[src/rtl/rng_sample_scheduler_pkg.sv]
`default_nettype none
// ============================================================================
// Module      : rng_sample_scheduler_pkg
// Description : Shared sizing constants and FSM state encodings for the
//               RNG sample scheduler.
// Revision    : 1.0 - initial release
// ============================================================================
package rng_sample_scheduler_pkg;

    // Default sizing of the shared RNG pipeline and its scheduler
    localparam int RNG_BY          = 16;
    localparam int RNG_LAT         = 3;
    localparam int RNG_SCHED_NREQ  = 4;
    localparam int RNG_SCHED_CNT_W = 8;

    // Scheduler FSM encoding
    typedef logic [1:0] sched_state_t;
    localparam sched_state_t c_ST_IDLE  = 2'd0;
    localparam sched_state_t c_ST_ISSUE = 2'd1;
    localparam sched_state_t c_ST_DRAIN = 2'd2;

endpackage
`default_nettype wire

[src/rtl/rng_sample_scheduler_rr_arbiter.sv]
`default_nettype none
// ============================================================================
// Module      : rng_sample_scheduler_rr_arbiter
// Description : Combinational round-robin pick. Searches upward (mod NREQ)
//               starting one past the last winner and returns the first set
//               request as a one-hot grant plus its index.
// Revision    : 1.0 - initial release
// ============================================================================
module rng_sample_scheduler_rr_arbiter #(
    parameter int NREQ  = 4,
    parameter int IDX_W = 2
) (
    input  logic [NREQ-1:0]  i_req,
    input  logic [IDX_W-1:0] i_rr_ptr,
    output logic [NREQ-1:0]  o_grant,
    output logic [IDX_W-1:0] o_grant_idx,
    output logic             o_any
);

    logic [IDX_W-1:0] w_pos;

    // Rotating priority search; the last winner is visited last
    always_comb begin
        o_grant     = '0;
        o_grant_idx = '0;
        o_any       = 1'b0;
        w_pos       = '0;
        for (int k = 1; k <= NREQ; k++) begin
            w_pos = IDX_W'((int'(i_rr_ptr) + k) % NREQ);
            if (!o_any && i_req[w_pos]) begin
                o_any          = 1'b1;
                o_grant[w_pos] = 1'b1;
                o_grant_idx    = w_pos;
            end
        end
    end

endmodule
`default_nettype wire

[src/rtl/rng_sample_scheduler.sv]
`default_nettype none
// ============================================================================
// Module      : rng_sample_scheduler
// Description : Shares one non-uniform RNG pipeline among NREQ consumers.
//               Grants one burst at a time round-robin, advances the pipeline
//               once per cycle for the burst, and routes returning samples to
//               their owner through a LAT-deep tag delay line.
// Revision    : 1.0 - initial release
// ============================================================================
module rng_sample_scheduler
    import rng_sample_scheduler_pkg::*;
#(
    parameter int NREQ  = RNG_SCHED_NREQ,
    parameter int BY    = RNG_BY,
    parameter int CNT_W = RNG_SCHED_CNT_W,
    parameter int LAT   = RNG_LAT
) (
    input  logic                  clock,
    input  logic                  rst,
    input  logic [NREQ-1:0]       req,
    input  logic [NREQ*CNT_W-1:0] req_cnt,
    output logic [NREQ-1:0]       grant,
    output logic                  urng_en,
    input  logic [BY-1:0]         pipe_data,
    input  logic                  pipe_valid,
    output logic [BY-1:0]         sample_data,
    output logic                  sample_valid,
    output logic [NREQ-1:0]       sample_dst,
    output logic [NREQ-1:0]       done,
    output logic                  busy,
    output logic                  err
);

    localparam int IDX_W = (NREQ > 1) ? $clog2(NREQ) : 1;
    localparam int IF_W  = $clog2(LAT + 1) + 1;
    localparam logic [IF_W-1:0]  c_IF_ONE  = IF_W'(1);
    localparam logic [CNT_W-1:0] c_CNT_ONE = CNT_W'(1);

    sched_state_t     r_state;
    sched_state_t     w_state_next;
    logic [CNT_W-1:0] w_req_cnt [NREQ];
    logic [NREQ-1:0]  w_arb_grant;
    logic [IDX_W-1:0] w_arb_idx;
    logic             w_arb_any;
    logic             w_accept;
    logic             w_urng_en;
    logic             w_busy;
    logic             w_tag_exit;
    logic             w_drain_done;
    logic [NREQ-1:0]  w_exit_dst;
    logic [NREQ-1:0]  w_gidx_oh;

    logic [NREQ-1:0]  r_grant;
    logic [NREQ-1:0]  r_done;
    logic [CNT_W-1:0] r_cnt;
    logic [IDX_W-1:0] r_rr;
    logic [IDX_W-1:0] r_gidx;
    logic             r_tag_v  [LAT];
    logic [IDX_W-1:0] r_tag_id [LAT];
    logic [IF_W-1:0]  r_inflight;
    logic [BY-1:0]    r_sample_data;
    logic             r_sample_valid;
    logic [NREQ-1:0]  r_sample_dst;
    logic             r_err;

    generate
        for (genvar gi = 0; gi < NREQ; gi++) begin : g_cnt_unpack
            assign w_req_cnt[gi] = req_cnt[gi*CNT_W +: CNT_W];
        end
    endgenerate

    rng_sample_scheduler_rr_arbiter #(
        .NREQ  (NREQ),
        .IDX_W (IDX_W)
    ) u_arb (
        .i_req       (req),
        .i_rr_ptr    (r_rr),
        .o_grant     (w_arb_grant),
        .o_grant_idx (w_arb_idx),
        .o_any       (w_arb_any)
    );

    // A burst is only accepted from IDLE, so bursts never overlap
    assign w_accept     = (r_state == c_ST_IDLE) && w_arb_any;
    assign w_tag_exit   = r_tag_v[LAT-1];
    assign w_drain_done = (r_state == c_ST_DRAIN) && (r_inflight == '0) && !w_tag_exit;

    // One-hot decode of the exiting tag owner and of the current burst owner
    always_comb begin
        w_exit_dst                      = '0;
        w_exit_dst[r_tag_id[LAT-1]]     = 1'b1;
        w_gidx_oh                       = '0;
        w_gidx_oh[r_gidx]               = 1'b1;
    end

    // FSM state register
    always_ff @(posedge clock) begin
        if (!rst) begin
            r_state <= c_ST_IDLE;
        end else begin
            r_state <= w_state_next;
        end
    end

    // FSM next-state: a zero-length burst goes straight to DRAIN
    always_comb begin
        w_state_next = r_state;
        case (r_state)
            c_ST_IDLE: begin
                if (w_accept) begin
                    w_state_next = (w_req_cnt[w_arb_idx] != '0) ? c_ST_ISSUE : c_ST_DRAIN;
                end
            end
            c_ST_ISSUE: begin
                if (r_cnt == c_CNT_ONE) begin
                    w_state_next = c_ST_DRAIN;
                end
            end
            c_ST_DRAIN: begin
                if (w_drain_done) begin
                    w_state_next = c_ST_IDLE;
                end
            end
            default: w_state_next = c_ST_IDLE;
        endcase
    end

    // FSM outputs: advance the pipeline every ISSUE cycle
    always_comb begin
        w_urng_en = (r_state == c_ST_ISSUE);
        w_busy    = (r_state != c_ST_IDLE) || (r_inflight != '0);
    end

    // Grant/done pulses, burst length and round-robin pointer
    always_ff @(posedge clock) begin
        if (!rst) begin
            r_grant <= '0;
            r_done  <= '0;
            r_cnt   <= '0;
            r_rr    <= IDX_W'(NREQ - 1);
            r_gidx  <= '0;
        end else begin
            r_grant <= w_accept ? w_arb_grant : '0;
            r_done  <= w_drain_done ? w_gidx_oh : '0;
            if (w_accept) begin
                r_cnt  <= w_req_cnt[w_arb_idx];
                r_rr   <= w_arb_idx;
                r_gidx <= w_arb_idx;
            end else if (w_urng_en) begin
                r_cnt <= r_cnt - c_CNT_ONE;
            end
        end
    end

    // Tag delay line: stage LAT-1 lines up with the matching pipe_valid
    always_ff @(posedge clock) begin
        if (!rst) begin
            for (int i = 0; i < LAT; i++) begin
                r_tag_v[i]  <= 1'b0;
                r_tag_id[i] <= '0;
            end
        end else begin
            r_tag_v[0]  <= w_urng_en;
            r_tag_id[0] <= r_gidx;
            for (int i = 1; i < LAT; i++) begin
                r_tag_v[i]  <= r_tag_v[i-1];
                r_tag_id[i] <= r_tag_id[i-1];
            end
        end
    end

    // Samples in flight: issue adds one, tag exit removes one
    always_ff @(posedge clock) begin
        if (!rst) begin
            r_inflight <= '0;
        end else begin
            case ({w_urng_en, w_tag_exit})
                2'b10:   r_inflight <= r_inflight + c_IF_ONE;
                2'b01:   r_inflight <= r_inflight - c_IF_ONE;
                default: r_inflight <= r_inflight;
            endcase
        end
    end

    // Sample capture is driven by the tag; pipe_valid only feeds the error flag
    always_ff @(posedge clock) begin
        if (!rst) begin
            r_sample_data  <= '0;
            r_sample_valid <= 1'b0;
            r_sample_dst   <= '0;
            r_err          <= 1'b0;
        end else begin
            r_sample_valid <= w_tag_exit;
            r_sample_dst   <= w_tag_exit ? w_exit_dst : '0;
            if (w_tag_exit) begin
                r_sample_data <= pipe_data;
            end
            if (w_tag_exit != pipe_valid) begin
                r_err <= 1'b1;
            end
        end
    end

    assign grant        = r_grant;
    assign done         = r_done;
    assign urng_en      = w_urng_en;
    assign busy         = w_busy;
    assign sample_data  = r_sample_data;
    assign sample_valid = r_sample_valid;
    assign sample_dst   = r_sample_dst;
    assign err          = r_err;

endmodule
`default_nettype wire

[config.mk]
export PLATFORM = asap7
export DESIGN_NAME = rng_sample_scheduler
export DESIGN_NICKNAME = d
export VERILOG_FILES = /design/src/rtl/rng_sample_scheduler_pkg.sv /design/src/rtl/rng_sample_scheduler_rr_arbiter.sv /design/src/rtl/rng_sample_scheduler.sv
export SDC_FILE = /design/constraint.sdc
export NUM_CORES = 1
export LEC_CHECK = 0
export BUFFER_PORTS_ARGS = -buffer_cell BUFx2_ASAP7_75t_R
export CORE_ASPECT_RATIO = 0.9
export CORE_UTILIZATION = 35
export CORNER = BC
export CTS_BUF_LIST = BUFx16f_ASAP7_75t_R
export CTS_CLUSTER_DIAMETER = 15
export DETAILED_ROUTE_END_ITERATION = 7
export PLACE_DENSITY_LB_ADDON = 0.2
export RECOVER_POWER = 25
export SLEW_MARGIN = 20
export SYNTH_ARGS = -nofsm -noshare
export SYNTH_HDL_FRONTEND = slang
export SYNTH_SLANG_ARGS = --single-unit
[constraint.sdc]
# times in ps, capacitances in fF
create_clock -name clock -period 319 [get_ports clock]
set_clock_uncertainty 5 [all_clocks]
set_input_delay 15.95 -clock clock [delete_from_list [all_inputs] [get_ports clock]]
set_output_delay 15.95 -clock clock [all_outputs]
set_load 1 [all_outputs]
[asap7_excerpts/config.mk]
# Some lines of asap7/config.mk
# The design's config.mk overrides what is set with ?=.
export DONT_USE_CELLS          = *x1p*_ASAP7* *xp*_ASAP7*
export DONT_USE_CELLS          += SDF* ICG*
export PLACE_DENSITY ?= 0.60
export MIN_ROUTING_LAYER       ?= M2
export MIN_CLK_ROUTING_LAYER   ?= M4
export MAX_ROUTING_LAYER       ?= M7
[asap7_excerpts/tech.lef]
# Some lines of asap7/lef/asap7_tech_1x_201209.lef
LAYER M2
  TYPE ROUTING ;
  DIRECTION HORIZONTAL ;
  WIDTH 0.018 ;
  PITCH 0.045 0.036 ;
END M2
LAYER M3
  TYPE ROUTING ;
  DIRECTION VERTICAL ;
  PITCH 0.036 ;
  WIDTH 0.018 ;
END M3
LAYER M4
  TYPE ROUTING ;
  DIRECTION HORIZONTAL ;
  PITCH 0.048 ;
  WIDTH 0.024 ;
END M4
LAYER M5
  TYPE ROUTING ;
  DIRECTION VERTICAL ;
  PITCH 0.048 ;
  WIDTH 0.024 ;
END M5
LAYER M6
  TYPE ROUTING ;
  DIRECTION HORIZONTAL ;
  PITCH 0.064 ;
  WIDTH 0.032 ;
END M6
LAYER M7
  TYPE ROUTING ;
  DIRECTION VERTICAL ;
  PITCH 0.064 ;
  WIDTH 0.032 ;
  TYPE ROUTING ;
  DIRECTION VERTICAL ;
END M7
# Some lines of asap7/lef/asap7sc7p5t_28_R_1x_220121a.lef
SITE asap7sc7p5t
  CLASS CORE ;
  SIZE 0.054 BY 0.270 ;
END asap7sc7p5t
[asap7_excerpts/setRC.tcl]
# Some lines of asap7/setRC.tcl
# kohm/um and fF/um, for estimates until the routed wires are extracted.
set_layer_rc -layer M2 -resistance 4.62311E-02 -capacitance 1.84542E-01
set_layer_rc -layer M3 -resistance 3.63251E-02 -capacitance 1.53955E-01
set_layer_rc -layer M4 -resistance 2.03083E-02 -capacitance 1.89434E-01
set_layer_rc -layer M5 -resistance 1.93005E-02 -capacitance 1.71593E-01
set_layer_rc -layer M6 -resistance 1.18619E-02 -capacitance 1.76146E-01
set_layer_rc -layer M7 -resistance 1.25311E-02 -capacitance 1.47030E-01
set_wire_rc -signal -resistance 3.23151E-02 -capacitance 1.73323E-01
set_wire_rc -clock -resistance 5.13971E-02 -capacitance 1.44549E-01
[asap7_excerpts/cells.lib]
/* Excerpt of the cell library that the flow read, with its values unchanged. It holds, for a
   selection of cell families, the type with the most total area after synthesis of run 1. It also
   covers part of the worst setup path after synthesis of run 1. Delay tables are given for some
   arcs of that path, cut to the rows and columns near its slews and loads. Where several tables fit
   an arc's edges, the slowest sets its delay; tables that set no delay on this path are left out.
   Units and nominal conditions, the same in each file, are given once. Everything else is left out.
   */
/* asap7/lib/NLDM/asap7sc7p5t_AO_RVT_FF_nldm_211120.lib.gz */
library (asap7sc7p5t_AO_RVT_FF_nldm_211120) {
  delay_model : table_lookup;
  capacitive_load_unit (1,ff);
  leakage_power_unit : "1pW";
  time_unit : "1ps";
  voltage_unit : "1V";
  nom_temperature : 0;
  nom_voltage : 0.77;
  operating_conditions (PVT_0P77V_0C) {
    process : 1;
    temperature : 0;
    voltage : 0.77;
  }
  lu_table_template (delay_template_7x7_x1) {
    variable_1 : input_net_transition;
    variable_2 : total_output_net_capacitance;
  }
  cell (AO221x1_ASAP7_75t_R) {
    area : 0.1458;
    pin (Y) {
      direction : output;
      function : "(A1 * A2) + (B1 * B2) + (C)";
      timing () {
        related_pin : "B1";
        timing_sense : positive_unate;
        timing_type : combinational;
        when : "(A1 * !A2 * B2 * !C)";
        cell_fall (delay_template_7x7_x1) {
          index_1 ("5, 10");
          index_2 ("0.72, 1.44, 2.88");
          values ( \
            "18.9433, 21.4987, 25.7485", \
            "20.1739, 22.728, 26.9718" \
          );
        }
      }
    }
    pin (A1) {
      direction : input;
      capacitance : 0.524398;
    }
    pin (A2) {
      direction : input;
      capacitance : 0.490212;
    }
    pin (B1) {
      direction : input;
      capacitance : 0.570435;
    }
    pin (B2) {
      direction : input;
      capacitance : 0.537586;
    }
    pin (C) {
      direction : input;
      capacitance : 0.534412;
    }
  }
  cell (AO22x1_ASAP7_75t_R) {
    area : 0.13122;
    pin (Y) {
      direction : output;
      function : "(A1 * A2) + (B1 * B2)";
      timing () {
        related_pin : "A1";
        timing_sense : positive_unate;
        timing_type : combinational;
        when : "(A2 * !B1 * B2)";
        cell_fall (delay_template_7x7_x1) {
          index_1 ("5, 10, 20, 40");
          index_2 ("0.72, 1.44, 2.88");
          values ( \
            "18.2264, 20.5932, 24.5948", \
            "19.461, 21.8363, 25.8367", \
            "21.8103, 24.1771, 28.1651", \
            "25.6466, 28.0771, 32.1441" \
          );
        }
      }
    }
    pin (A1) {
      direction : input;
      capacitance : 0.415121;
    }
    pin (A2) {
      direction : input;
      capacitance : 0.451093;
    }
    pin (B1) {
      direction : input;
      capacitance : 0.439486;
    }
    pin (B2) {
      direction : input;
      capacitance : 0.466129;
    }
  }
}
/* asap7/lib/NLDM/asap7sc7p5t_INVBUF_RVT_FF_nldm_220122.lib.gz */
library (asap7sc7p5t_INVBUF_RVT_FF_nldm_211120) {
  lu_table_template (delay_template_7x7_x1) {
    variable_1 : input_net_transition;
    variable_2 : total_output_net_capacitance;
  }
  cell (BUFx6f_ASAP7_75t_R) {
    area : 0.1458;
    pin (Y) {
      direction : output;
      function : "A";
      timing () {
        related_pin : "A";
        timing_sense : positive_unate;
        timing_type : combinational;
        cell_rise (delay_template_7x7_x1) {
          index_1 ("20, 40, 80");
          index_2 ("5.76, 11.52, 23.04");
          values ( \
            "17.0001, 19.9247, 25.3504", \
            "20.5212, 23.5191, 28.9429", \
            "25.1298, 28.2278, 33.6601" \
          );
        }
      }
    }
    pin (A) {
      direction : input;
      capacitance : 1.33316;
    }
  }
  cell (INVx1_ASAP7_75t_R) {
    area : 0.04374;
    leakage_power () {
      value : 32.6162;
    }
    pin (Y) {
      direction : output;
      function : "!A";
    }
    pin (A) {
      direction : input;
      capacitance : 0.683716;
    }
  }
}
/* asap7/lib/NLDM/asap7sc7p5t_OA_RVT_FF_nldm_211120.lib.gz */
library (asap7sc7p5t_OA_RVT_FF_nldm_211120) {
  cell (OA211x2_ASAP7_75t_R) {
    area : 0.11664;
    leakage_power () {
      value : 109.87;
    }
    pin (Y) {
      direction : output;
      function : "(A1 * B * C) + (A2 * B * C)";
    }
    pin (A1) {
      direction : input;
      capacitance : 0.541166;
    }
    pin (A2) {
      direction : input;
      capacitance : 0.570419;
    }
    pin (B) {
      direction : input;
      capacitance : 0.437017;
    }
    pin (C) {
      direction : input;
      capacitance : 0.447261;
    }
  }
}
/* asap7/lib/NLDM/asap7sc7p5t_SIMPLE_RVT_FF_nldm_211120.lib.gz */
library (asap7sc7p5t_SIMPLE_RVT_FF_nldm_250407) {
  lu_table_template (delay_template_7x7) {
    variable_1 : input_net_transition;
    variable_2 : total_output_net_capacitance;
  }
  cell (AND2x2_ASAP7_75t_R) {
    area : 0.08748;
    pin (Y) {
      direction : output;
      function : "(A * B)";
      timing () {
        related_pin : "B";
        timing_sense : positive_unate;
        timing_type : combinational;
        cell_fall (delay_template_7x7) {
          index_1 ("10, 20");
          index_2 ("5.76, 11.52");
          values ( \
            "21.6388, 28.6146", \
            "24.8384, 31.8057" \
          );
        }
      }
    }
    pin (A) {
      direction : input;
      capacitance : 0.565527;
    }
    pin (B) {
      direction : input;
      capacitance : 0.577011;
    }
  }
  cell (AND4x1_ASAP7_75t_R) {
    area : 0.10206;
    cell_leakage_power : 60.849;
    leakage_power () {
      value : 60.849;
    }
    pin (Y) {
      direction : output;
      function : "(A * B * C * D)";
    }
    pin (A) {
      direction : input;
      capacitance : 0.65759;
    }
    pin (B) {
      direction : input;
      capacitance : 0.613859;
    }
    pin (C) {
      direction : input;
      capacitance : 0.612111;
    }
    pin (D) {
      direction : input;
      capacitance : 0.630056;
    }
  }
  cell (NOR2x1_ASAP7_75t_R) {
    area : 0.08748;
    pin (Y) {
      direction : output;
      function : "(!A * !B)";
      timing () {
        related_pin : "A";
        timing_sense : negative_unate;
        timing_type : combinational;
        cell_fall (delay_template_7x7) {
          index_1 ("10, 20");
          index_2 ("0.72, 1.44, 2.88, 5.76");
          values ( \
            "8.47459, 10.2766, 13.7406, 20.5226", \
            "10.7685, 13.0528, 16.8839, 23.7075" \
          );
        }
      }
    }
    pin (A) {
      direction : input;
      capacitance : 1.08944;
    }
    pin (B) {
      direction : input;
      capacitance : 1.10419;
    }
  }
  cell (OR5x1_ASAP7_75t_R) {
    area : 0.11664;
    pin (Y) {
      direction : output;
      function : "(A) + (B) + (C) + (D) + (E)";
      timing () {
        related_pin : "E";
        timing_sense : positive_unate;
        timing_type : combinational;
        cell_fall (delay_template_7x7) {
          index_1 ("5, 10");
          index_2 ("0.72, 1.44");
          values ( \
            "31.5083, 34.6834", \
            "32.3439, 35.5111" \
          );
        }
      }
    }
    pin (A) {
      direction : input;
      capacitance : 0.56734;
    }
    pin (B) {
      direction : input;
      capacitance : 0.522478;
    }
    pin (C) {
      direction : input;
      capacitance : 0.520474;
    }
    pin (D) {
      direction : input;
      capacitance : 0.52088;
    }
    pin (E) {
      direction : input;
      capacitance : 0.561649;
    }
  }
}
/* asap7/lib/NLDM/asap7sc7p5t_SEQ_RVT_FF_nldm_220123.lib */
library (asap7sc7p5t_SEQ_RVT_FF_nldm_220123) {
  lu_table_template (delay_template_7x7) {
    variable_1 : input_net_transition;
    variable_2 : total_output_net_capacitance;
  }
  cell (DFFHQNx1_ASAP7_75t_R) {
    area : 0.2916;
    leakage_power () {
      value : 150.698;
    }
    pin (QN) {
      direction : output;
      function : "IQN";
      timing () {
        related_pin : "CLK";
        timing_sense : non_unate;
        timing_type : rising_edge;
        cell_rise (delay_template_7x7) {
          index_1 ("5, 10, 20");
          index_2 ("1.44, 2.88");
          values ( \
            "37.0862, 42.5329", \
            "38.6193, 44.0722", \
            "41.225, 46.6707" \
          );
        }
      }
    }
    pin (CLK) {
      direction : input;
      capacitance : 0.52201;
    }
    pin (D) {
      direction : input;
      capacitance : 0.62135;
    }
    ff (IQN,IQNN) {
      clocked_on : "CLK";
      next_state : "!D";
    }
  }
}
Yosys cells after proc, flatten, opt, wreduce, memory -nomap -nowiden:

Memory sizes are Yosys's and may differ from the RTL's.
Index checks and enable logic that the tools add are counted.

* bits in registers: 47
* bits in writable memories: 9
* input bits: 55
* output and inout port bits: 32
* word-level logic and storage cells: 131
* memories kept: 2

Memories
* r_tag_id: depth 3, bits a word 2, rd ports 3, clocked after Yosys merged registers in 0, wr ports 3, line rng_sample_scheduler.sv:59 `logic [IDX_W-1:0] r_tag_id [LAT];`
* r_tag_v: depth 3, bits a word 1, rd ports 3, clocked after Yosys merged registers in 0, wr ports 3, line rng_sample_scheduler.sv:58 `logic r_tag_v [LAT];`

* $add $sub $neg: 7
* order comparisons: 13
* equal/unequal tests: 9
* mux-type cells: 51
* bitwise operators: 10
* reduce and logical (&&, ||, !) cells: 28

Operators by type and width (count)
* $mux 8: 4
* $mux 2: 11
* $mux 1: 19
* $lt 2x3->1 const B: 6
* $bmux 8 s2: 1
* $mux 4: 4
* $demux 1 s2: 6
* $ge 2x1->1 const B: 6
* $logic_and 1x1->1: 12
* $or 4x4->4: 3
* $bmux 1 s2: 4
* $eq 8x1->1 const B: 1
* $reduce_bool 8->1: 1
* $sub 8x1->8 const B: 1
* $or 1x1->1: 6
* $pmux 2 s3: 1
* $pmux 3 s2: 1
* $reduce_and 2->1: 3
* $reduce_bool 2->1: 3
* $add 2x1->2 const B: 2
* $add 2x2->2 const B: 2
* $eq 2x1->1 const B: 2
* $eq 2x2->1 const B: 2
* $logic_not 1->1: 4
* 12 further kinds: 13

Longest topological paths before layout:

Gate-level depths: netlist of run 1.

* depth in word-level cells: 21
* gate-level depth with buffers: 10
* depth with buffers taken out: 7

Hierarchy:

A second synthesis of run 1 with hierarchy kept.

* cell total of the unflattened synthesis: 329
* area, all modules: 41.976 um2

Modules (own cells, without submodules)
* rng_sample_scheduler: instances 1, cells each 295, area an instance 38.550 um2, seq. area each 16.330 um2
* rng_sample_scheduler_rr_arbiter: instances 1, cells each 34, area an instance 3.426 um2, seq. area each 0.000 um2

Worst setup path after synthesis of run 1:

Ideal clock, no wire load.

* kind: register to register
* start: reg r_rr[0]
* end: reg r_state[0]
* arrival: 236.2 ps
* data required time: 304.7 ps
* slack: 68.5 ps
* stages on the path, launching flop included: 10
* period minus slack after synthesis: 250.5 ps
* path through: DFFHQNx1 BUFx6f NOR2x1 AND2x2 OR3x1 BUFx6f AO221x1 AO22x1 OR5x1 AO32x1

* word-level cells in the longest chain between the ends: 21
* elaborated cells between the ends (all ways): 37
* those cells by class: add/sub (4); eq/ne (1); mux (22); bitwise (1); reduce/logical (9)

Ends and longest elaborated chain
* start: declaration: line rng_sample_scheduler.sv:56 `logic [IDX_W-1:0] r_rr;`
* start signal: assignment: line rng_sample_scheduler.sv:140 `r_rr <= IDX_W'(NREQ - 1);`
* start signal: assignment: line rng_sample_scheduler.sv:147 `r_rr <= w_arb_idx;`
* $add 2x1->2: line rng_sample_scheduler_rr_arbiter.sv:29 `w_pos = IDX_W'((int'(i_rr_ptr) + k) % NREQ);`
* $bmux 1 s2: line rng_sample_scheduler_rr_arbiter.sv:30 `if (!o_any && i_req[w_pos]) begin`
* $mux 1 (not written as such): line rng_sample_scheduler_rr_arbiter.sv:30
* $mux 1: line rng_sample_scheduler_rr_arbiter.sv:30
* $logic_not 1->1: line rng_sample_scheduler_rr_arbiter.sv:30
* $logic_and 1x1->1: line rng_sample_scheduler_rr_arbiter.sv:30
* $mux 1: line rng_sample_scheduler_rr_arbiter.sv:30
* $logic_not 1->1: line rng_sample_scheduler_rr_arbiter.sv:30
* (+4 left out)
* $mux 2: line rng_sample_scheduler_rr_arbiter.sv:30
* $not 2->3 (not written as such): line rng_sample_scheduler.sv:111 `w_state_next = (w_req_cnt[w_arb_idx] != '0) ? c_ST_ISSUE : c_ST_DRAIN;`
* $bmux 8 s2: line rng_sample_scheduler.sv:111
* $mux 8 (not written as such) (2 in a row): line rng_sample_scheduler.sv:111
* $reduce_bool 8->1: line rng_sample_scheduler.sv:111
* $mux 2: line rng_sample_scheduler.sv:111
* $mux 2: line rng_sample_scheduler.sv:110 `if (w_accept) begin`
* $pmux 2 s3: line rng_sample_scheduler.sv:108 `case (r_state)`
* end signal: assignment: line rng_sample_scheduler.sv:99 `r_state <= c_ST_IDLE;`
* end signal: assignment: line rng_sample_scheduler.sv:101 `r_state <= w_state_next;`
* end: declaration: line rng_sample_scheduler.sv:39 `sched_state_t r_state;`

Several ways; a longest one is shown, not always the timed one. The select of a mux whose other input is x is not followed.
A chain may end at the register's enable or synchronous reset.

Worst setup path after layout of run 1:

Ends and elaborated chain as after synthesis.

Cells and area after synthesis of run 1, for the excerpt's cell types:

Cells by type
* DFFHQNx1: count 56, total area 16.330 um2
* OA211x2: count 24, total area 2.799 um2
* AND4x1: count 23, total area 2.347 um2
* INVx1: count 52, total area 2.274 um2
* AO221x1: count 9, total area 1.312 um2
* AND2x2: count 12, total area 1.050 um2
* NOR2x1: count 11, total area 0.962 um2
* BUFx6f: count 6, total area 0.875 um2
* AO22x1: count 5, total area 0.656 um2
* OR5x1: count 1, total area 0.117 um2
* types not in the excerpt (22): count 146, total area 14.857 um2
* total: count 345, total area 43.580 um2

Cell delays on the worst setup path before layout of run 1:

Ideal clock, no wire load.

* kind: register to register
* launch clock arrival: 0.0 ps

Arc by arc
* DFFHQNx1: arc CLK -> QN, transitions rise -> rise, slew at the input 0.0 ps, fanout 3, load 2.86 fF, arc delay 40.9 ps, output arrival 40.9 ps
* BUFx6f: arc A -> Y, transitions rise -> rise, slew at the input 25.8 ps, fanout 10, load 8.25 fF, arc delay 19.3 ps, output arrival 60.2 ps
* NOR2x1: arc A -> Y, transitions rise -> fall, slew at the input 12.1 ps, fanout 3, load 2.31 fF, arc delay 13.0 ps, output arrival 73.2 ps
* AND2x2: arc B -> Y, transitions fall -> fall, slew at the input 16.5 ps, fanout 7, load 6.50 fF, arc delay 24.6 ps, output arrival 97.8 ps
* OR3x1: arc B -> Y, transitions fall -> fall, slew at the input 19.3 ps, fanout 1, load 1.33 fF, arc delay 24.5 ps, output arrival 122.3 ps
* BUFx6f: arc A -> Y, transitions fall -> fall, slew at the input 11.7 ps, fanout 10, load 5.83 fF, arc delay 15.5 ps, output arrival 137.8 ps
* AO221x1: arc B1 -> Y, transitions fall -> fall, slew at the input 8.4 ps, fanout 2, load 1.03 fF, arc delay 20.9 ps, output arrival 158.7 ps
* AO22x1: arc A1 -> Y, transitions fall -> fall, slew at the input 10.5 ps, fanout 1, load 0.56 fF, arc delay 19.1 ps, output arrival 177.8 ps
* OR5x1: arc E -> Y, transitions fall -> fall, slew at the input 7.5 ps, fanout 2, load 1.38 fF, arc delay 34.8 ps, output arrival 212.6 ps
* AO32x1: arc B2 -> Y, transitions fall -> fall, slew at the input 15.0 ps, fanout 1, load 0.62 fF, arc delay 23.6 ps, output arrival 236.2 ps

* arrival: 236.2 ps
* data required time: 304.7 ps
* slack: 68.5 ps

==> impl_metrics.json, run 1 <==
{
  "outcome": "finished clean",
  "post-route-period-util_pct": 81.91,
  "first_pass_iters": 4,
  "cp_slowest_cell": "DFFHQNx1",
  "cellLeakagePower_nw": 32.65,
  "fill_cells": 631,
  "ys_warn_count": 3,
  "num_vias": 3286,
  "drc": 0,
  "layout-drive-gt1-share_pct": 42.55,
  "async_flop_share_pct": 0,
  "slew_viol_final": 0,
  "setup_tns_ps": 0,
  "ir_worst_vdd_mv": 4.648,
  "hold_viol_final": 0,
  "dp.final_hpwl_um": 674.9,
  "drt-m2-wl_um": 362,
  "whs_ps": 3.154,
  "finalSetupViolations": 0,
  "dieArea_sq_um": 173.2,
  "area_growth_pct": 19.87,
  "critPathCaptureType": "flip-flop",
  "worstPathMaxFanout": 17,
  "synth_ff_type": "DFFHQNx1",
  "rsz0062_at_grt": "no",
  "post_synth.cell_area_avg_sq_um": 0.1263,
  "fp.dieW_um": 13.76,
  "arrival_ps": 288,
  "powerDensity_nw_per_um2": 21580,
  "holdPathStages": 2,
  "power_w": 0.001127,
  "synth_nets": 400,
  "crit_chain": "BUFx3, AND2x2, OA31x2, AND4x1, OR4x1, AO22x1, OR5x1, AO32x1",
  "critPathKind": "flip-flop to flip-flop",
  "grt_pass1_vias": 3154,
  "htreeDepth": 2,
  "hp-class": "primary input to flip-flop",
  "yosysMostFrequentCell": "DFFHQNx1",
  "ys_seq_elements": 56,
  "synth_top_cells_by_area": "DFFHQNx1, OA211x2, AND4x1",
  "cp_top_family": "simple AND/OR/NAND/NOR gates",
  "synth_cell_types": 32,
  "synth_top_area_share_pct": 37.47,
  "clockRootBuffer": "BUFx16f",
  "min_from": "req[3]",
  "r2r-start": "r_rr[0]$_SDFFE_PN1P_",
  "clock_latency_ps": 33,
  "cap_violations": 0,
  "rows": 38,
  "grt_max_degree": 38,
  "reg2reg_depth": 8,
  "port_buffers": 86,
  "cp_num_buf_inv": 1,
  "wl_m4_um": 65,
  "antenna_left": 0,
  "vias_per_cell": 6.585,
  "slew_headroom_pct": 69.38,
  "cp.required_ps": 345,
  "cp_num_cells": 8,
  "syn_area_sq_um": 43.58,
  "ys_seq_area_share_pct": 37.47,
  "cts_buffer_depth": 2,
  "max_stage_delay_ps": 48,
  "fmax_mhz": 3827,
  "cts_tree": "built",
  "worst_setup_path_start_kind": "flip-flop",
  "cts_made_buffers": 5,
  "critPathLaunch": "r_rr[0]$_SDFFE_PN1P_",
  "post-route-min-period_ps": 261.3,
  "grt_pass1_wl_mm": 1.442,
  "routedWlPerCell_um": 1.796,
  "initial_core_util_pct": 36.25,
  "yosys.area.top_type": "DFFHQNx1",
  "drt_wl_total_um": 896,
  "tightest_slew_ps": 97.99,
  "gp_congestion": 0.5311,
  "design.core.area_sq_um": 120.2,
  "first_iter_violations": 74,
  "nNetsFinal": 477,
  "boundaryPins": 87,
  "die_y_um": 12.59,
  "diodes": 0,
  "grt-ovfl-total": 0,
  "synth_cells": 345,
  "clkTransAtPathRegs_ps": 11,
  "grt.total_usage_pct": 6.252,
  "synth.top_cells.by_count": "DFFHQNx1, INVx1, OA211x2, AND4x1, AO21x1",
  "wl_m3_um": 410,
  "clock_sinks": 56
}
==> worst paths after layout <==
kind | end | slack [ps]
worst max-delay path | r_state[0]$_SDFFE_PN0P_ | 58
worst min-delay path | grant[3]$_SDFF_PN0_ | 3
worst max register to register | r_state[0]$_SDFFE_PN0P_ | 58
worst min register to register | r_tag_v[0][1]$_SDFF_PN0_ | 28
==> sequential cells by signal, summed over array words and instances, names as in the netlist <==
| register | cells |
|---|---|
| grant | 4 |
| done | 4 |
| r_rr | 2 |
| r_tag_id | 6 |
| r_state | 2 |
| sample_valid | 1 |
| r_inflight | 3 |
| err | 1 |
| sample_data | 16 |
| sample_dst | 4 |
| r_cnt | 8 |
| r_tag_v | 3 |
| r_gidx | 2 |
==> report_power, final <==
group	leakage [nW]	internal [W]	switching, W
registers	9.10	0.000352	0.0000506
clock network	1.74	0.000147	0.000101
logic	21.8	0.000247	0.000229
total	32.7	0.000746	0.000381
==> through the flow <==
stage	utilization [%]	setup WS, ps	instance area [sq um]	std cells
floorplan	-	68.50	43.58	345
global placement	41.91	55.64	50.39	490
detailed placement	41.91	52.94	50.39	490
CTS	43.46	58.67	52.25	499
global route	43.45	49.37	52.24	499
finish	43.45	57.70	52.24	499
==> repair_timing <==
action	CTS	global route
hold buffers	1	0
endpoints found under the hold margin	1	0
resized for setup	0	0
setup buffers	0	0
==> cell families after synthesis <==
logic type | share of synthesized area (%)
AND/OR/NAND/NOR | 24.59
AO/OA/AOI/OAI | 25.46
buffers and inverters | 10.27
flip-flops | 37.47
XOR/XNOR | 2.208
==> layout by cell type (no fill, tap or decap), drive strengths merged <==
| cell | netlist | routed |
|---|---|---|
| BUF | 22 | 97 |
| DFFHQN | 56 | 56 |
| INV | 53 | 56 |
| OA211 | 24 | 24 |
| AND4 | 23 | 23 |
| AO21 | 23 | 23 |
| AND3 | 21 | 21 |
| NAND2 | 17 | 17 |
| OR2 | 17 | 17 |
| OA21 | 13 | 13 |
| AND2 | 12 | 12 |
| NOR2 | 11 | 11 |
| AO221 | 9 | 9 |
| OA31 | 7 | 7 |
| OR4 | 7 | 7 |
| OR3 | 5 | 5 |
| AO22 | 5 | 5 |
| XNOR2 | 5 | 5 |
| AOI21 | 4 | 4 |
| AO32 | 2 | 2 |
| OAI21 | 2 | 2 |
| AND5 | 1 | 1 |
| OR5 | 1 | 1 |
| OAI22 | 1 | 1 |
| NAND3 | 1 | 1 |
| AOI221 | 1 | 1 |
| XOR2 | 1 | 1 |
| AOI211 | 1 | 1 |
==> layout make-up <==
cell class                      instances  area, sq um  area share (%)
Tap cell                               76        2.216           4.242
Multi-Input combinational cell        214        22.77           43.59
Inverter                               53        2.362           4.521
Clock inverter                          3       0.1895          0.3628
Clock buffer                            5        1.604           3.070
Sequential cell                        56        16.33           31.26
Timing Repair Buffer                   92        6.765           12.95
==> metal layers <==
layer,GRT usage (%),share of wire (%),up-vias
M7,0,0,-
M2,13.45,40,1670
M1,-,-,1360
M4,2.124,7.3,62
M6,0,0,0
M3,12.18,46,194
M5,2.905,6.4,0
Note: power is estimated with default switching activity, not from simulation.
==> run 2: changes to the inputs <==
Clock period 319 ps to 230 ps, I/O delays scaled along.
==> run 2 against run 1 <==
The run now ends with negative setup slack unresolved. Register-to-register slack lost 74 ps. Worst setup slack lost 74 ps. Sequential share of layout area is 1.8 points lower. Highest routed layer unchanged. Sequential power increased by 35%. Critical path depth rose by 1. Via count increased by 4.8%. Count of clock-buffer cells in the layout stayed put.
==> impl_metrics.json, run 2 (synthesis results as in run 1) <==
{
  "design_area_sq_um": 55.46,
  "clock_latency_ps": 33,
  "cap_violations": 0,
  "die_y_um": 12.59,
  "gp_congestion": 0.5529,
  "boundaryPins": 87,
  "clockRootBuffer": "BUFx16f",
  "cts_made_buffers": 5,
  "wl_m3_um": 438,
  "hp-class": "primary input to flip-flop",
  "outcome": "complete, but fails checks",
  "grt.total_usage_pct": 6.536,
  "worst_setup_path_start_kind": "flip-flop",
  "mostFrequentLayoutCell": "BUFx2",
  "worst_slack_ps": -15.91,
  "post-route-period-util_pct": 106.9,
  "cts_buffer_depth": 2,
  "dpl_cell_area_sq_um": 52.94,
  "cellLeakagePower_nw": 35.86,
  "place_inst": 515,
  "largest_register_ffs": 16,
  "slew_headroom_pct": 76.39,
  "clock_sinks": 56,
  "grt_pass1_vias": 3266,
  "r2r_slack_ps": -16,
  "cp.required_ps": 243,
  "htreeDepth": 2,
  "diodes": 0,
  "dp.final_hpwl_um": 693.8,
  "critPathKind": "flip-flop to flip-flop",
  "whs_ps": 2.940,
  "powerDensity_nw_per_um2": 30040,
  "setup_tns_ps": -31.65,
  "cts_tree": "built",
  "arrival_ps": 259,
  "drc": 0,
  "ir_worst_vdd_mv": 7.030,
  "post-route-min-period_ps": 245.9,
  "antenna_left": 0,
  "num_vias": 3443,
  "seq_area_sq_um": 16.33,
  "fp.dieW_um": 13.76,
  "tightest_slew_ps": 75.54,
  "finalSetupViolations": 2,
  "slew_viol_final": 0,
  "fmax_mhz": 4067,
  "final_cell_mix": "BUFx2, DFFHQNx1, INVx1",
  "final_cells": 528,
  "port_buffers": 86,
  "layout-drive-gt1-share_pct": 47.12,
  "clkTransAtPathRegs_ps": 11,
  "hold_viol_final": 0,
  "fill_cells": 626,
  "grt_pass1_wl_mm": 1.512,
  "first_pass_iters": 2,
  "critPathCaptureType": "flip-flop",
  "drt_wl_total_um": 940,
  "grt-ovfl-total": 0,
  "worstPathMaxFanout": 6,
  "failed_checks": "negative setup slack",
  "p_seq_share_pct": 32.6,
  "p_sw_w": 0.0005595,
  "power_w": 0.001666,
  "clockPowerShare_pct": 21.1,
  "rsz0062_at_grt": "yes",
  "first_iter_violations": 101,
  "wl_m4_um": 71,
  "cellInternalPower_w": 0.001106,
  "drt-m2-wl_um": 380,
  "area_growth_pct": 27.27,
  "rows": 38,
  "design.core.area_sq_um": 120.2,
  "initial_core_util_pct": 36.25,
  "vias_per_cell": 6.521,
  "switching_share_pct": 33.58,
  "power_frac_comb_pct": 46.3,
  "dieArea_sq_um": 173.2,
  "dr.max_layer_used": "M5",
  "routedWlPerCell_um": 1.780,
  "multi_input_area_sq_um": 23.21,
  "grt_max_degree": 21,
  "nNetsFinal": 506
}
-- run 2: changes by cell type in the layout (fill, tap and decap cells not counted), sizes merged --
cell,previous run,this run
BUF,97,125
OA31,7,8
-- run 2: what timing repair did --
action / CTS / global route
hold buffers: 1 / 0
endpoints found under the hold margin: 1 / 0
setup endpoints to repair: 2 / 3
pin swaps: 8 / 3
resized for setup: 2 / 3
setup buffers: 1 / 1
cloned: 2 / 0
-- run 2: final timing paths --
check                            start                        end  cells after the start
max               r_rr[0]$_SDFFE_PN1P_    r_state[1]$_SDFFE_PN0P_                      9
max reg2reg       r_rr[0]$_SDFFE_PN1P_    r_state[1]$_SDFFE_PN0P_                      9
min reg2reg  r_tag_id[0][1]$_SDFF_PN0_  r_tag_id[0][3]$_SDFF_PN0_                      1
min                             req[0]        grant[0]$_SDFF_PN0_                      3
-- run 2: stage by stage --
stage	utilization, %	worst slack [ps]
CTS	45.96	-14.10
finish	46.13	-15.91
global route	46.13	-21.19
floorplan	-	-15.27
detailed placement	44.03	-20.29
global placement	44.03	-18.09
-- run 2: layout make-up --
type / count / area share [%]
clock buffers: 5 / 2.892
inverters: 53 / 4.285
flip-flops and latches: 56 / 29.44
well taps: 76 / 3.996
repair buffers: 120 / 17.11
multi-input cells: 215 / 41.85
clock inverters: 3 / 0.4206
-- run 2: critical path, stage by stage (launching register included) --
cell	delay [ps]
DFFHQNx1	41
BUFx6f	17
NAND2x1	6
AO32x1	24
BUFx3	19
OA31x2	18
OR4x1	28
AO22x1	21
OR5x1	37
AOI221x1	14
-- run 2: routing by layer --
metal  global-route usage [%]  up-vias
M1                          -     1421
M2                      14.94     1784
M3                      12.54      178
M4                      2.011       60
M5                      2.504        0
M6                          0        0
M7                          0        -
-- run 2: power by group through the flow --
stage / Sequential (W) / Clock (W) / Combinational [W]
final: 0.000543 / 0.000352 / 0.000771
after global routing: 0.000547 / 0.000368 / 0.000805
after CTS: 0.000543 / 0.000356 / 0.000763
after detailed placement: 0.000553 / 0 / 0.000749
after global placement: 0.000553 / 0 / 0.000747
after floorplan: 0.000551 / 0 / 0.000617
==> run 3: changes to the inputs <==
Settings changed: PLACE_DENSITY_LB_ADDON 0.2 to unset.
Clock period 230 ps to 240 ps, I/O delays scaled along.
==> run 3 against run 2 <==
The run still ends with negative setup slack unresolved. Cell count decreased by 0.57%. Core utilization increased by 0.085 points. Largest power group unchanged. Critical endpoint is now r_state[0]$_SDFFE_PN0P_. Critical path type unchanged. Worst setup slack improved by 12 ps.
==> impl_metrics.json, run 3 (synthesis results as in run 1) <==
{
  "clock_latency_ps": 33,
  "final_cells": 525,
  "cts_tree": "built",
  "drc": 0,
  "grt_max_degree": 37,
  "min_from": "req[0]",
  "num_vias": 3380,
  "initial_core_util_pct": 36.25,
  "worst_slack_ps": -3.984,
  "layout-drive-gt1-share_pct": 46.77,
  "fp.dieW_um": 13.76,
  "dp.final_hpwl_um": 671.7,
  "clockRootBuffer": "BUFx16f",
  "routedWlPerCell_um": 1.726,
  "clock_sinks": 56,
  "slew_headroom_pct": 73.67,
  "slew_viol_final": 0,
  "rows": 38,
  "dp_slack_ps": -16.27,
  "max_stage_delay_ps": 45,
  "cts_buffer_depth": 2,
  "hold-path-endpoint": "grant[0]$_SDFF_PN0_",
  "first_pass_iters": 4,
  "holdPathStages": 3,
  "largest_register_ffs": 16,
  "grt.total_usage_pct": 6.373,
  "r2r_end": "r_state[0]$_SDFFE_PN0P_",
  "post-route-period-util_pct": 101.7,
  "design.core.area_sq_um": 120.2,
  "worstPathMaxFanout": 6,
  "hold_viol_final": 0,
  "clkTransAtPathRegs_ps": 11,
  "worst_setup_path_start_kind": "flip-flop",
  "tightest_slew_ps": 84.26,
  "setup_tns_ps": -6.972,
  "cp_top_family": "compound AO/OA/AOI/OAI gates",
  "grt_pass1_wl_mm": 1.474,
  "nNetsFinal": 503,
  "grt_pass1_vias": 3211,
  "antenna_left": 0,
  "cp.required_ps": 266,
  "arrival_ps": 270,
  "gp_congestion": 0.5255,
  "first_iter_violations": 115,
  "diodes": 0,
  "critPathKind": "flip-flop to flip-flop",
  "post-route-min-period_ps": 244.0,
  "port_buffers": 86,
  "rsz0062_at_grt": "yes",
  "mostFrequentLayoutCell": "BUFx2",
  "dieArea_sq_um": 173.2,
  "failed_checks": "negative setup slack",
  "area_growth_pct": 27.50,
  "cp_num_buf_inv": 1,
  "cts_made_buffers": 5,
  "htreeDepth": 2,
  "finalSetupViolations": 2,
  "r2r-start": "r_rr[1]$_SDFFE_PN1P_",
  "vias_per_cell": 6.438,
  "critPathCaptureType": "flip-flop",
  "outcome": "complete, but fails checks",
  "place_inst": 508,
  "grt-ovfl-total": 0,
  "crit_chain": "BUFx6f, AND2x2, AO21x1, AO21x2, OR4x1, AO22x1, OR5x1, AO32x1",
  "hp-class": "primary input to flip-flop",
  "cellLeakagePower_nw": 35.91,
  "die_y_um": 12.59,
  "power_w": 0.001657,
  "r2r_slack_ps": -4,
  "cp_slowest_cell": "DFFHQNx1",
  "cap_violations": 0,
  "fmax_mhz": 4099,
  "powerDensity_nw_per_um2": 29820,
  "boundaryPins": 87,
  "final_cell_mix": "BUFx2, DFFHQNx1, INVx1",
  "ir_worst_vdd_mv": 6.077,
  "reg2reg_depth": 8,
  "drt_wl_total_um": 906
}
-- run 3: changes by cell type in the layout (fill, tap and decap cells not counted) --
cell	delta
BUFx3	-2
AND2x2	+1
INVx3	-1
INVx1	-1
BUFx6f	-1
BUFx16f	+2
AO21x1	+1
AND2x4	-1
INVx6	-1
BUFx2	-1
INVx2	+1
-- run 3: layout make-up --
| cell class | count | area [sq um] |
|---|---|---|
| clock buffers | 7 | 2.245 |
| clock inverters | 1 | 0.05832 |
| fillers | 604 | 64.66 |
| inverters | 53 | 2.377 |
| multi-input cells | 216 | 23.24 |
| flip-flops and latches | 56 | 16.33 |
| well taps | 76 | 2.216 |
| repair buffers | 116 | 9.098 |
-- run 3: worst max path at each step --
| stage | cells past startpoint | to | start |
|---|---|---|---|
| after floorplan | 9 | r_state[0]$_SDFFE_PN0P_ | r_rr[1]$_SDFFE_PN1P_ |
| after global placement | 7 | r_state[0]$_SDFFE_PN0P_ | r_rr[1]$_SDFFE_PN1P_ |
| after detailed placement | 7 | r_state[0]$_SDFFE_PN0P_ | r_rr[1]$_SDFFE_PN1P_ |
| after CTS | 8 | r_state[0]$_SDFFE_PN0P_ | r_rr[1]$_SDFFE_PN1P_ |
| after global routing | 8 | r_state[1]$_SDFFE_PN0P_ | r_rr[1]$_SDFFE_PN1P_ |
| final | 8 | r_state[0]$_SDFFE_PN0P_ | r_rr[1]$_SDFFE_PN1P_ |
-- run 3: timing repair --
item | CTS | global route
endpoints found under the hold margin | 1 | 0
cloned | 2 | 0
hold buffers | 1 | 0
resized for setup | 6 | 1
endpoints found under the setup margin | 2 | 2
setup buffers | 5 | 1
pin swaps | 1 | 5
-- run 3: power breakdown --
part	switching [W]	internal (W)	leakage, nW
logic	0.000334	0.000393	24.5
clock network	0.000137	0.000266	2.32
registers	0.0000587	0.000467	9.10
-- run 3: per-stage QoR --
stage               utilization, %  cell area, sq um  hold slack [ps]
detailed placement           43.38             52.15            25.17
finish                       46.22             55.56            2.545
global placement             43.38             52.15            24.87
CTS                          46.08             55.40            1.458
global route                 46.22             55.56            1.772
floorplan                        -             43.78            6.546
-- run 3: tightest hold or removal path: cells and delay by family --
kind / cells / cell delay, ps
buf+inv: 2 / 26
simple gates: 1 / 12
-- run 3: per-layer routing --
layer | track usage, % | wire [um] | share of wire (%)
M2 | 14.60 | 385 | 42
M3 | 11.44 | 395 | 44
M4 | 2.712 | 80 | 8.8
M5 | 2.692 | 43 | 4.7
M6 | 0 | 0 | 0
M7 | 0 | 0 | 0
